$ cat config.mk
export PLATFORM = ihp-sg13g2
export DESIGN_NAME = ahb_lite_sram_slave
export DESIGN_NICKNAME = d
export VERILOG_FILES = /design/src/rtl/el2_ahb_pkg.sv /design/src/rtl/ahb_byte_lane_decode.sv /design/src/rtl/ahb_lite_sram_slave.sv
export SDC_FILE = /design/constraint.sdc
export NUM_CORES = 1
export LEC_CHECK = 0
export ABC_AREA = 1
export ABC_CLOCK_PERIOD_IN_PS = 1200
export BUFFER_PORTS_ARGS = -buffer_cell sg13g2_buf_2
export CELL_PAD_IN_SITES_DETAIL_PLACEMENT = 1
export CELL_PAD_IN_SITES_GLOBAL_PLACEMENT = 2
export CORE_ASPECT_RATIO = 0.8
export CORE_UTILIZATION = 16
export CTS_CLUSTER_SIZE = 4
export DETAILED_ROUTE_END_ITERATION = 12
export GPL_TIMING_DRIVEN = 1
export PLACE_DENSITY = 0.86
export SYNTH_ARGS = -nofsm -noshare
export SYNTH_HDL_FRONTEND = slang
export SYNTH_SLANG_ARGS = --single-unit
$ cat constraint.sdc
create_clock -name HCLK -period 1.2 [get_ports HCLK]
set_input_delay 0 -clock HCLK [delete_from_list [all_inputs] [get_ports HCLK]]
set_output_delay 0 -clock HCLK [all_outputs]
set_load 0.005 [all_outputs]
$ cat src/rtl/el2_ahb_pkg.sv
// ---------------------------------------------------------------------------
// el2_ahb_pkg
// Shared AHB-Lite encodings and the responder state type used by the
// on-chip SRAM slave and its byte-lane decoder.
//   - HTRANS codes : IDLE / BUSY / NONSEQ / SEQ
//   - HSIZE codes  : BYTE / HALF / WORD / DWORD (values above DWORD illegal)
//   - HRESP codes  : OKAY / ERROR
//   - ahb_state_e  : responder data-phase state
// ---------------------------------------------------------------------------
package el2_ahb_pkg;

   localparam logic [1:0] HTRANS_IDLE   = 2'd0;
   localparam logic [1:0] HTRANS_BUSY   = 2'd1;
   localparam logic [1:0] HTRANS_NONSEQ = 2'd2;
   localparam logic [1:0] HTRANS_SEQ    = 2'd3;

   localparam logic [2:0] HSIZE_BYTE  = 3'd0;
   localparam logic [2:0] HSIZE_HALF  = 3'd1;
   localparam logic [2:0] HSIZE_WORD  = 3'd2;
   localparam logic [2:0] HSIZE_DWORD = 3'd3;

   localparam logic HRESP_OKAY  = 1'b0;
   localparam logic HRESP_ERROR = 1'b1;

   typedef enum logic [2:0] {
      ST_IDLE   = 3'd0,
      ST_WAIT   = 3'd1,
      ST_ACCESS = 3'd2,
      ST_RDATA  = 3'd3,
      ST_ERR1   = 3'd4,
      ST_ERR2   = 3'd5
   } ahb_state_e;

endpackage

$ cat src/rtl/ahb_byte_lane_decode.sv
// ---------------------------------------------------------------------------
// ahb_byte_lane_decode
// Combinational decode of transfer size and low address bits into the
// eight byte-lane enables of a 64-bit data bus, plus a misalignment flag.
// Ports:
//   size     in  3  HSIZE code
//   addr_lo  in  3  HADDR[2:0]
//   be       out 8  byte enables, bit i = byte lane i
//   misalign out 1  address not naturally aligned for the size
// Illegal sizes produce no lanes; the caller flags them separately.
// ---------------------------------------------------------------------------
module ahb_byte_lane_decode
   import el2_ahb_pkg::*;
(
   input  logic [2:0] size,
   input  logic [2:0] addr_lo,
   output logic [7:0] be,
   output logic       misalign
);

   // Lane mask is the size-wide mask shifted to the aligned lane offset.
   always_comb begin
      be       = 8'h00;
      misalign = 1'b0;
      case (size)
         HSIZE_BYTE: begin
            be       = 8'h01 << addr_lo;
            misalign = 1'b0;
         end
         HSIZE_HALF: begin
            be       = 8'h03 << {addr_lo[2:1], 1'b0};
            misalign = addr_lo[0];
         end
         HSIZE_WORD: begin
            be       = 8'h0F << {addr_lo[2], 2'b00};
            misalign = |addr_lo[1:0];
         end
         HSIZE_DWORD: begin
            be       = 8'hFF;
            misalign = |addr_lo;
         end
         default: begin
            be       = 8'h00;
            misalign = 1'b0;
         end
      endcase
   end

endmodule

$ cat src/rtl/ahb_lite_sram_slave.sv
// ---------------------------------------------------------------------------
// ahb_lite_sram_slave
// AHB-Lite responder in front of a single-port synchronous SRAM with
// 1-cycle read latency. Supports byte/half/word/dword transfers, a
// programmable number of leading wait states and a two-cycle ERROR response.
// Ports:
//   HCLK, HRESET (sync, active-high)
//   HSEL, HADDR[31:0], HTRANS[1:0], HWRITE, HSIZE[2:0], HREADY  address phase
//   HWDATA[63:0]                                                data phase
//   HREADYOUT, HRESP, HRDATA[63:0]                              responses
//   mem_en, mem_we, mem_be[7:0], mem_addr, mem_wdata[63:0]      SRAM request
//   mem_rdata[63:0]                                             SRAM read data
// New address phases are accepted in IDLE and in every completion cycle
// (ACCESS-write, RDATA, ERR2), which gives gap-free back-to-back transfers.
// ---------------------------------------------------------------------------
module ahb_lite_sram_slave
   import el2_ahb_pkg::*;
#(
   parameter int DEPTH_LOG2  = 13,
   parameter int WAIT_STATES = 0
)(
   input  logic                  HCLK,
   input  logic                  HRESET,
   input  logic                  HSEL,
   input  logic [31:0]           HADDR,
   input  logic [1:0]            HTRANS,
   input  logic                  HWRITE,
   input  logic [2:0]            HSIZE,
   input  logic [63:0]           HWDATA,
   input  logic                  HREADY,
   output logic                  HREADYOUT,
   output logic                  HRESP,
   output logic [63:0]           HRDATA,
   output logic                  mem_en,
   output logic                  mem_we,
   output logic [7:0]            mem_be,
   output logic [DEPTH_LOG2-1:0] mem_addr,
   output logic [63:0]           mem_wdata,
   input  logic [63:0]           mem_rdata
);

   // Final wait-counter value before moving on to the SRAM access.
   localparam logic [2:0] WS_LAST = 3'((WAIT_STATES > 0) ? (WAIT_STATES - 1) : 0);

   ahb_state_e            state_r;
   ahb_state_e            state_nxt_s;
   logic [2:0]            wcnt_r;
   logic [2:0]            wcnt_nxt_s;
   logic [DEPTH_LOG2-1:0] addr_r;
   logic                  we_r;
   logic [7:0]            be_r;

   logic                  sample_s;
   logic                  completion_s;
   logic                  accept_s;
   logic [7:0]            lane_be_s;
   logic                  misalign_s;
   logic                  range_err_s;
   logic                  size_err_s;
   logic                  err_s;
   logic                  unused_htrans0;

   assign unused_htrans0 = HTRANS[0];

   ahb_byte_lane_decode u_lane (
      .size     (HSIZE),
      .addr_lo  (HADDR[2:0]),
      .be       (lane_be_s),
      .misalign (misalign_s)
   );

   assign sample_s    = HSEL & HREADY & HTRANS[1];
   // Any address bit above the SRAM window is an out-of-range access.
   assign range_err_s = (HADDR >> (DEPTH_LOG2 + 3)) != 32'd0;
   assign size_err_s  = HSIZE > HSIZE_DWORD;
   assign err_s       = size_err_s | misalign_s | range_err_s;
   assign accept_s    = completion_s & sample_s;

   // Cycles in which a new address phase may be taken.
   always_comb begin
      completion_s = 1'b0;
      case (state_r)
         ST_IDLE:   completion_s = 1'b1;
         ST_ACCESS: completion_s = we_r;
         ST_RDATA:  completion_s = 1'b1;
         ST_ERR2:   completion_s = 1'b1;
         default:   completion_s = 1'b0;
      endcase
   end

   // Next-state and wait-counter logic.
   always_comb begin
      state_nxt_s = state_r;
      wcnt_nxt_s  = wcnt_r;
      if (completion_s) begin
         wcnt_nxt_s = 3'd0;
         if (!sample_s) begin
            state_nxt_s = ST_IDLE;
         end else if (err_s) begin
            state_nxt_s = ST_ERR1;
         end else if (WAIT_STATES > 0) begin
            state_nxt_s = ST_WAIT;
         end else begin
            state_nxt_s = ST_ACCESS;
         end
      end else begin
         case (state_r)
            ST_WAIT: begin
               if (wcnt_r == WS_LAST) begin
                  state_nxt_s = ST_ACCESS;
                  wcnt_nxt_s  = 3'd0;
               end else begin
                  wcnt_nxt_s  = wcnt_r + 3'd1;
               end
            end
            // Only a read reaches here: a write ACCESS is a completion cycle.
            ST_ACCESS: state_nxt_s = ST_RDATA;
            ST_ERR1:   state_nxt_s = ST_ERR2;
            default:   state_nxt_s = ST_IDLE;
         endcase
      end
   end

   // State, counter and latched address-phase registers.
   always_ff @(posedge HCLK) begin
      if (HRESET) begin
         state_r <= ST_IDLE;
         wcnt_r  <= 3'd0;
         addr_r  <= '0;
         we_r    <= 1'b0;
         be_r    <= 8'h00;
      end else begin
         state_r <= state_nxt_s;
         wcnt_r  <= wcnt_nxt_s;
         if (accept_s) begin
            addr_r <= HADDR[DEPTH_LOG2+2:3];
            we_r   <= HWRITE;
            be_r   <= lane_be_s;
         end else begin
            addr_r <= addr_r;
            we_r   <= we_r;
            be_r   <= be_r;
         end
      end
   end

   // Bus responses and SRAM strobes decoded from the current state.
   always_comb begin
      HREADYOUT = 1'b1;
      HRESP     = HRESP_OKAY;
      HRDATA    = 64'h0;
      mem_en    = 1'b0;
      mem_we    = 1'b0;
      mem_be    = 8'h00;
      case (state_r)
         ST_IDLE: begin
            HREADYOUT = 1'b1;
         end
         ST_WAIT: begin
            HREADYOUT = 1'b0;
         end
         ST_ACCESS: begin
            mem_en    = 1'b1;
            mem_we    = we_r;
            mem_be    = be_r;
            // Reads need one more cycle for the SRAM to return data.
            HREADYOUT = we_r;
         end
         ST_RDATA: begin
            HRDATA    = mem_rdata;
            HREADYOUT = 1'b1;
         end
         ST_ERR1: begin
            HRESP     = HRESP_ERROR;
            HREADYOUT = 1'b0;
         end
         ST_ERR2: begin
            HRESP     = HRESP_ERROR;
            HREADYOUT = 1'b1;
         end
         default: begin
            HREADYOUT = 1'b1;
         end
      endcase
   end

   assign mem_addr  = addr_r;
   assign mem_wdata = HWDATA;

endmodule

Yosys cells after proc, flatten, opt, wreduce, memory -nomap -nowiden
Index checks and enable logic that the tools add are counted.

Register bits: 28. Bits of input ports: 170. Output and inout bits: 153. Word-level logic and storage cells: 49.

Add/sub/neg operators: 1. Order comparisons: 1. Eq/ne operators: 9. Shifts and indexed selects: 3. Mux-type cells: 15. Bitwise gates (word level): 5. Reductions and logical operators: 10.

Operators with widths (number): two-way mux 64 bit (1); case mux 8 bit (4 select lines) (1); nonzero test 32 bit (1); two-way mux 3 bit (5); equality test 3 x 2 -> 1 bit, second input constant (4); logical NOT 3 bit (3); case mux 3 bit (3 select lines) (1); two-way mux 8 bit (1); OR reduction 2 bit (4); << shifter 1 x 3 -> 8 bit, first input constant (1); << shifter 2 x 3 -> 8 bit, first input constant (1); << shifter 4 x 3 -> 8 bit, first input constant (1); equality test 3 x 1 -> 1 bit, second input constant (2); equality test 3 bit, second input constant (2); OR reduction 3 bit (2); case mux 1 bit (2 select lines) (2); adder 3 x 1 -> 3 bit, second input constant (1); bitwise AND 1 bit (3); greater-than comparator 3 x 2 -> 1 bit, second input constant (1); two-way mux 1 bit (3); inequality test 3 bit, second input constant (1); case mux 1 bit (3 select lines) (1); OR 1 bit (2).

Longest topological paths before layout
Gate-level depths: netlist of run 1.

Word-level depth: 7. Gate-level depth with buffers: 10. Mapped depth without buffers: 9.

Modules after synthesis
From an unflattened synthesis of run 1, not the netlist that was laid out.

Cells, all modules: 364. Area total of the unflattened synthesis: 4343.7 sq um.

By module, submodules not included: ahb_lite_sram_slave (instances 1, cells an instance 332, area an instance 4064.3 sq um, sequential area each 1371.7 sq um); ahb_byte_lane_decode (instances 1, cells an instance 32, area an instance 279.4 sq um, sequential area each 0.0 sq um).

Worst setup path after synthesis of run 1
OpenSTA, ideal clock, no wires.

Kind: register -> register. Start point: register state_r[1]. End point: register be_r[1]. Library setup time: 0.121 ns. Data arrival time: 0.984 ns. Data required time: 1.079 ns. Path slack: 0.095 ns. Stages on the path, launching flop included: 10. Buffers on the path: 2. Clock period less this slack: 1.105 ns. Cell sequence: dfrbpq_1 > inv_1 > nor2_2 > nand3_1 > nand3_1 > buf_8 > nand2_2 > buf_4 > nor3_1 > nor2_1.

Cells in the longest elaborated chain, start to end: 4. Elaborated cells between the ends (all ways): 7. Classes of those cells: eq/ne (3); mux (1); bitwise (1); reduce/logical (2).

RTL lines: start, declared (RTL line ahb_lite_sram_slave.sv:45) `ahb_state_e state_r;`; start signal, assigned (RTL line ahb_lite_sram_slave.sv:133) `state_r <= state_nxt_s;`; equality test 3 x 2 -> 1 bit (tied with other cells) (RTL line ahb_lite_sram_slave.sv:82) `case (state_r)`; OR reduction 3 bit (no line); case mux 1 bit (2 select lines) (*) (RTL line ahb_lite_sram_slave.sv:82); bitwise AND 1 bit (*) (RTL line ahb_lite_sram_slave.sv:77) `assign accept_s = completion_s & sample_s;`; end signal, assigned (RTL line ahb_lite_sram_slave.sv:138) `be_r <= lane_be_s;`; end signal, assigned (RTL line ahb_lite_sram_slave.sv:142) `be_r <= be_r;`; end, declared (RTL line ahb_lite_sram_slave.sv:51) `logic [7:0] be_r;`.

Mark *: on every way between the ends. The rest lies on a longest branch, timed or not. A chain may end at the register's enable or synchronous reset.

Worst setup path in the final report of run 1
Start point: register state_r[1]. End point: output HRDATA[23].

Cells in the longest elaborated chain, start to end: 2.

RTL lines: equality test 3 x 2 -> 1 bit (RTL line ahb_lite_sram_slave.sv:155) `case (state_r)`; two-way mux 64 bit (RTL line ahb_lite_sram_slave.sv:155); end, declared (RTL line ahb_lite_sram_slave.sv:33) `output logic [63:0] HRDATA,`.

No other way between the ends.

==> results of run 1 <==
## cell type report
type / count / share of cell area [%]
clock buffer: 5 / 1.96
inverter: 24 / 2.32
multi-input combinational: 253 / 36.1
sequential: 28 / 22.9
tie: 28 / 3.38
timing repair buffer: 225 / 33.4
## placed cells by master, fill, tap and decap left out, types with 2 or more instances in the layout
cell type / n
nand3b_1: 14
a21oi_1: 2
buf_1: 24
nand2b_1: 5
nand3_1: 8
buf_2: 199
nand2_1: 46
dfrbpq_1: 26
dfrbpq_2: 2
nor2b_1: 73
buf_8: 5
tiehi: 28
nor3_1: 13
inv_2: 2
nor2_1: 73
o21ai_1: 7
and3_1: 5
inv_1: 21
nor2_2: 2
nor4_1: 2
## what timing repair did
| item | in CTS | in global routing |
|---|---|---|
| gates resized for setup | 2 | 6 |
| pin swaps | 0 | 1 |
| endpoints found under the setup margin | 18 | 35 |
| hold buffers | 1 | 0 |
| cloned | 0 | 0 |
| setup buffers | 0 | 3 |
| endpoints found under the hold margin | 1 | 0 |
## per-layer routing
| layer | part of all wire (%) | wire (µm) | vias to the layer above |
|---|---|---|---|
| Metal5 | 0 | 0 | - |
| Metal4 | 0.64 | 95 | 0 |
| Metal3 | 56 | 8360 | 19 |
| Metal2 | 43 | 6360 | 1192 |
| Metal1 | - | - | 1475 |
## kinds of logic after synthesis
logic type	after synthesis	synth area share [%]
AOI/OAI and AO/OA	9	1.90
xor gates and xnor gates	1	0.338
buffers and inverters	104	17.7
DFF	28	31.9
other	1	0.169
and+or+nand+nor	243	48.0
## worst max-delay path, stage by stage (launching register included)
cell	delay [ns]
dfrbpq_2	0.21
nand2_1	0.07
nor2_2	0.09
inv_2	0.09
buf_1	0.14
buf_1	0.15
nor2b_1	0.10
buf_2	0.10
## sequential cells by signal, summed over array words and instances (netlist names)
| signal | cells |
|---|---|
| we_r | 1 |
| wcnt_r | 3 |
| mem_addr | 13 |
| be_r | 8 |
| state_r | 3 |
## final timing paths
check,startpoint,end,slack [ns],depth (start not counted)
setup / recovery,state_r[1],HRDATA[23],0.10,7
hold / removal,HWDATA[27],mem_wdata[27],0.000004,0
setup reg to reg,state_r[1],mem_addr[8],0.14,9
hold reg to reg,mem_addr[4],mem_addr[4],0.31,2
## power groups by stage
stage / combinational, mW / clock, mW / sequential (mW)
final: 0.335 / 0.529 / 1.33
after floorplan: 0.219 / 0 / 1.33
after global placement: 0.327 / 0 / 1.34
after global routing: 0.372 / 0.593 / 1.33
after CTS: 0.334 / 0.555 / 1.33
after detailed placement: 0.330 / 0 / 1.34
==> impl_metrics.yaml, run 1 <==
timing:
  setup_violations: 0
  post-route-period-util_pct: 91.5
  skew_ns: 0.000974
  layout_setup_ws_ns: 0.102
  relSlewSlack_pct: 90.3
  final_max_slew_viol_count: 0
  finalHoldViolCount: 0
  fin_crit_ns: 1.10
  drv_fanout: 0
  rsz0062_at_grt: "no"
  hold_slack_ns: 0.00000403
  max_slew.worst_pin.slew_ns: 0.243
  fmax_ghz: 0.911
  fin_tns_setup_ns: 0
pwr:
  p_int_mw: 1.82
  p_leak_nw: 1230
  power.total_mw: 2.19
  power_frac_seq_pct: 60.6
  p_comb_share_pct: 15.3
  powerDensity_nw_per_um2: 364
  swShare_pct: 16.7
  pwr-share-clk_pct: 24.2
  switching_power_uw: 366
  peakVddDrop_v: 0.00959
grt:
  grt_pass1_wl_um: 21500
  grt_pass1_vias: 2863
  grt_max_degree: 9
  grtUsageTotal_pct: 4.79
  use_metal3_pct: 9.48
  grt_overflow: 0
  grt_use_metal2_pct: 9.49
  metal4_usage_pct: 0.111
  grt_most_used_layer: "Metal2"
  grt_antenna_before_repair: 0
setup_path:
  crit_arrival_ns: 1.10
  crit_type: "register to output pin"
  path_max_fanout: 8
  cp.required_ns: 1.20
  end_kind: "output pin"
  start_kind: "register"
finish:
  area_delta_synth_final_pct: 39.9
  drive_above_1_share_pct: 38.0
  final_nets: 735
  stdcell_count: 563
  final.fill_count: 2099
  final_area_um2: 6020
  fin_util_pct: 22.9
  multi_input_area_um2: 2170
  regArea_um2: 1380
  antennaDiodeCount: 0
synth:
  ys_seq_elements: 28
  netlist_instances: 386
  yosys_most_used_dff: "dfrbpq_1"
  synth_area_leaders: "dfrbpq_1 32%, nor2b_1 15%, buf_1 12%"
  netlist_top_cells_count: "74 x buf_1, 74 x nor2_1, 73 x nor2b_1"
  ys_seq_area_share_pct: 31.9
  synth.top_cell.area_share_pct: 31.9
  syn_avg_cell_area_um2: 11.1
  synth.distinct_cells: 22
  syn_area_um2: 4300
  synth_top_area_cell: "dfrbpq_1"
  yosysWarningCount: 1
placement:
  placed_area_um2: 5840
  pre_cts_slack_ns: 0.0397
  placedCellCount: 554
  port-buffer-count: 193
  gp_congestion: 0.573
  dp_hpwl_um: 13200
clock_tree:
  clock_path_buffers: 2
  cts.sinks: 28
  cts_tree: "built"
  htree_levels: 2
  clk_latency_ns: 0.14
  numCtsBuffers: 5
  clockRootBuffer: "buf_8"
  clk_pin_slew_worst_paths_ns: 0.03
die:
  rows: 38
  core_um2: 26300
  die_h_um: 182
  ios: 323
  dieArea_um2: 39600
  die_w_um: 218
  start_util_pct: 16.4
  taps: 0
drt:
  drtPass1Iterations: 4
  wl_per_cell_um: 26.3
  drc_errors: 0
  wl_um: 14800
  viasPerCell: 4.77
  first_iter_violations: 97
  vias: 2686
  ant_nets: 0
flow_run:
  max_cap_violations: 0
run_status:
  outcome: "complete, no violations"
worst_hold_path:
  hold_class: "primary input to output pin"
(Power assumes the default switching activity.)
==> inputs of run 2 (changes only) <==
Settings changed: ABC_CLOCK_PERIOD_IN_PS 1200 to 1170, CORE_MARGIN from default to 20, REMOVE_ABC_BUFFERS from default to 1.
Clock period 1.2 ns to 1.17 ns, I/O delays scaled along.
==> impl_metrics.yaml, run 2 (same netlist as run 1, synthesis figures left out) <==
finish:
  most-common-layout-cells: "202 x buf_2, 74 x nor2_1, 71 x nor2b_1"
  final_nets: 738
  drive_above_1_share_pct: 39.6
  antennaDiodeCount: 0
  layout_commonest_cell: "buf_2"
  area_delta_synth_final_pct: 42.1
  final.fill_count: 2096
  final_area_um2: 6110
  regArea_um2: 1380
  multi_input_area_um2: 2180
  fin_util_pct: 23.3
  largest_reg_flops: 13
timing:
  setup_violations: 0
  fmax_ghz: 0.941
  drv_fanout: 0
  skew_ns: 0.00149
  relSlewSlack_pct: 89.1
  post-route-period-util_pct: 90.8
  final_max_slew_viol_count: 0
  finalHoldViolCount: 0
  fin_crit_ns: 1.06
  max_slew.worst_pin.slew_ns: 0.274
  layout_setup_ws_ns: 0.108
drt:
  first_iter_violations: 103
  route.metal4.wl_um: 139
  route.metal3.wl_um: 10800
  ant_nets: 0
  drc_errors: 0
  highest_layer: "Metal5"
  wl_metal2_um: 6940
  wl_um: 19200
  drtPass1Iterations: 4
  wl_per_cell_um: 33.9
  viasPerCell: 4.88
  vias: 2763
grt:
  grt_overflow: 0
  grtUsageTotal_pct: 5.94
  grt_pass1_vias: 3054
  grt_max_degree: 9
  grt_antenna_before_repair: 0
  grt_pass1_wl_um: 26100
clock_tree:
  numCtsBuffers: 5
  cts_tree: "built"
  clk_pin_slew_worst_paths_ns: 0.03
  clockRootBuffer: "buf_8"
  cts.sinks: 28
  clock_path_buffers: 2
  htree_levels: 2
  clk_latency_ns: 0.14
setup_path:
  cp.required_ns: 1.17
  crit_type: "register to output pin"
  path_max_fanout: 8
  start_kind: "register"
  crit_arrival_ns: 1.06
  end_kind: "output pin"
pwr:
  powerDensity_nw_per_um2: 370
  peakVddDrop_v: 0.00370
  p_leak_nw: 1230
placement:
  port-buffer-count: 193
  dp_hpwl_um: 17000
  pre_cts_slack_ns: 0.0472
  placed_area_um2: 5910
  gp_congestion: 0.648
die:
  die_h_um: 187
  dieArea_um2: 41700
  rows: 38
  die_w_um: 223
  ios: 323
  taps: 0
  core_um2: 26300
  start_util_pct: 16.4
worst_hold_path:
  hold_class: "primary input to output pin"
flow_run:
  max_cap_violations: 0
run_status:
  outcome: "complete, no violations"
[run 2: cell count changes in the layout (fill, tap and decap cells not counted), moves of 2 or more]
cell | previous run | this run
nor2b_1 | 73 | 71
buf_8 | 5 | 8
buf_1 | 24 | 20
buf_2 | 199 | 202
nor2b_2 | 0 | 2
[run 2: critical path: stages, from the launching register on]
cell      delay, ns
dfrbpq_2       0.22
nand2_2        0.06
nor2_1         0.07
buf_1          0.10
inv_2          0.06
buf_2          0.10
buf_2          0.12
nor2b_1        0.09
buf_2          0.10
[run 2: metal layers]
layer   up-vias  global-route usage [%]
Metal2     1204                    9.39
Metal5        -                    1.58
Metal1     1475                       -
Metal4       40                   0.153
Metal3       44                    12.0
[run 2: metrics by stage]
| step | setup TNS (ns) | hold WS, ns | std cells | total power, mW |
|---|---|---|---|---|
| finish | 0 | 0.0000270 | 566 | 2.26 |
| global route | -0.0419 | 0.000133 | 566 | 2.36 |
| CTS | -0.0266 | 0.0000286 | 563 | 2.29 |
| detailed placement | 0 | 0.0000286 | 557 | 1.72 |
| global placement | 0 | 0.0000286 | 557 | 1.72 |
| floorplan | -3.08 | 0 | 333 | 1.53 |
[run 2: cell type report]
cell class                      instances  area share (%)
Sequential cell                        28            22.5
Clock buffer                            5            1.93
Inverter                               24            2.32
Tie cell                               28            3.33
Timing Repair Buffer                  228            34.3
Multi-Input combinational cell        253            35.6
[run 2: power by group]
part           internal, mW  total [mW]  switching [mW]
Combinational         0.215       0.351           0.137
Clock                 0.316       0.547           0.230
Sequential             1.35        1.36          0.0120
[run 2: path summary, 6_finish.rpt]
path | slack, ns | from | to | cells past startpoint
setup / recovery | 0.11 | state_r[1] | HRDATA[47] | 8
hold / removal | 0.00003 | HWDATA[8] | mem_wdata[8] | 0
setup reg to reg | 0.13 | state_r[1] | be_r[2] | 10
hold reg to reg | 0.31 | wcnt_r[1] | wcnt_r[1] | 2
[run 2: repair_timing]
item,CTS,global route
hold buffers,1,0
endpoints found under the setup margin,27,62
gates resized for setup,4,13
pin swaps,0,1
endpoints found under the hold margin,1,0
setup buffers,0,3
==> inputs of run 3 (changes only) <==
Settings changed: CORE_UTILIZATION 16 to 17, CTS_BUF_LIST from default to sg13g2_buf_8 sg13g2_buf_16, PLACE_DENSITY 0.86 to 0.89, SYNTH_HIERARCHICAL from default to 1.
==> impl_metrics.yaml, run 3 <==
die:
  taps: 0
  rows: 37
  die_h_um: 183
  dieArea_um2: 40000
  start_util_pct: 17.4
  die_w_um: 219
  ios: 323
  core_um2: 24900
placement:
  gp_congestion: 0.619
  placedCellCount: 536
  dp_hpwl_um: 17000
  port-buffer-count: 193
clock_tree:
  htree_levels: 2
  clk_pin_slew_worst_paths_ns: 0.03
  numCtsBuffers: 5
  clk_latency_ns: 0.14
  cts_tree: "built"
  clock_path_buffers: 2
  clockRootBuffer: "buf_8"
  cts.sinks: 28
pwr:
  pwr-share-clk_pct: 24.0
  p_leak_nw: 1150
  powerDensity_nw_per_um2: 370
  switching_power_uw: 395
  p_comb_share_pct: 16.7
  peakVddDrop_v: 0.00309
  power_frac_seq_pct: 59.4
  p_int_mw: 1.90
  swShare_pct: 17.2
synth:
  yosysWarningCount: 4
  netlist_top_cells_count: "76 x buf_1, 76 x nor2b_1, 49 x nand2_1"
  netlist_instances: 364
  synth.distinct_cells: 24
  synth.top_cell.area_share_pct: 31.6
  syn_avg_cell_area_um2: 11.9
  yosys_most_used_dff: "dfrbpq_1"
  synth_area_leaders: "dfrbpq_1 32%, nor2b_1 16%, buf_1 13%"
  syn_area_um2: 4340
  ys_seq_area_share_pct: 31.6
  ys_seq_elements: 28
  synth_top_area_cell: "dfrbpq_1"
drt:
  first_iter_violations: 85
  route.metal4.wl_um: 111
  wl_per_cell_um: 35.1
  route.metal3.wl_um: 11000
  ant_nets: 0
  drc_errors: 0
  drtPass1Iterations: 4
  viasPerCell: 4.90
  wl_metal2_um: 6710
  wl_um: 19200
  vias: 2678
timing:
  fmax_ghz: 0.946
  final_max_slew_viol_count: 0
  skew_ns: 0.00227
  finalHoldViolCount: 0
  max_slew.worst_pin.slew_ns: 0.202
  fin_tns_setup_ns: 0
  setup_violations: 0
  post-route-period-util_pct: 90.4
  fin_crit_ns: 1.06
  rsz0062_at_grt: "no"
  relSlewSlack_pct: 91.9
  drv_fanout: 0
setup_path:
  crit_arrival_ns: 1.08
  rrSetupSlack_ns: 0.11
  start_kind: "register"
  end_kind: "register"
  cp.required_ns: 1.19
  startpoint: "state_r[2]"
  r2r-start: "state_r[2]"
  path_max_fanout: 8
  crit_type: "register to register"
flow_run:
  max_cap_violations: 0
finish:
  drive_above_1_share_pct: 50.2
  stdcell_count: 546
  final_nets: 718
  largest_reg_flops: 13
  antennaDiodeCount: 0
  most-common-layout-cells: "203 x buf_2, 74 x nor2b_1, 46 x nand2_1"
  area_delta_synth_final_pct: 42.9
  layout_commonest_cell: "buf_2"
grt:
  grt_pass1_vias: 2980
  grt_overflow: 0
  grtUsageTotal_pct: 6.05
  grt_pass1_wl_um: 25700
  grt_max_degree: 9
  grt_antenna_before_repair: 0
run_status:
  outcome: "complete, no violations"
worst_hold_path:
  hold_class: "primary input to output pin"
  hold_start: "HWDATA[14]"
## run 3: cell count changes in the layout (fill, tap and decap cells not counted), sizes merged
cell / delta
nor2: -14
and3: -4
nor3: -7
o21ai: -2
nand3b: +8
nand3: +5
nor2b: +5
nand2: +3
a21oi: +1
nand2b: -4
inv: -12
nor4: -2
xor2: +1
buf: +2
## run 3: kinds of logic (layout without fill, tap and decap cells)
family,after synthesis,in the layout,share of synthesized area (%)
xor gates and xnor gates,2,2,0.668
other,1,28,0.167
and+or+nand+nor,233,233,50.0
AOI/OAI and AO/OA,8,8,1.67
buffers and inverters,92,247,15.9
DFF,28,28,31.6
## run 3: stage by stage
step           hold slack, ns  power [mW]  util, %  area (µm²)  setup slack, ns
3_3_place_gp        0.0000524        1.75     24.0        5970           0.0358
2_1_floorplan               0        1.56        -        3920            -1.26
3_5_place_dp        0.0000524        1.75     24.0        5970          -0.0194
4_1_cts             0.0000524        2.33     24.7        6140         0.000848
5_1_grt              0.000136        2.40     24.9        6210          0.00429
6_report            0.0000281        2.30     24.9        6210            0.113
## run 3: layout make-up
type	count	area, µm²
tie cells	28	203
flip-flops and latches	28	1380
multi-input cells	243	2290
fillers	1970	18700
clock buffers	5	118
inverters	12	74.4
repair buffers	230	2140
## run 3: per-layer routing
layer,GRT usage [%],up-vias,share of wire (%)
Metal1,-,1423,-
Metal2,9.27,1157,35
Metal3,12.5,56,57
Metal4,0.111,42,0.58
Metal5,1.62,-,7.0
## run 3: path summary, 6_finish.rpt
check                        to  cells after the start
setup / recovery        be_r[7]                      9
hold / removal    mem_wdata[14]                      0
setup reg to reg        be_r[7]                      9
hold reg to reg         be_r[3]                      2
## run 3: what timing repair did
item / CTS / global route
resized for setup: 6 / 17
endpoints found under the setup margin: 29 / 54
setup buffers: 2 / 2
hold buffers: 1 / 0
pin swaps: 0 / 2
endpoints found under the hold margin: 2 / 0
## run 3: worst max-delay path: stages (launching register included)
cell      delay [ns]
dfrbpq_2        0.19
buf_1           0.08
nor3_2          0.10
nand2_2         0.08
nor2b_2         0.10
nor2b_2         0.07
buf_8           0.10
buf_4           0.11
nor2_2          0.04
nor2_2          0.06
## run 3: power by group through the flow
stage	clock network [mW]	logic [mW]	registers, mW
3_3_place_gp	0	0.370	1.38
2_1_floorplan	0	0.187	1.37
5_1_grt	0.616	0.421	1.37
6_report	0.550	0.383	1.36
4_1_cts	0.582	0.381	1.36
3_5_place_dp	0	0.376	1.38
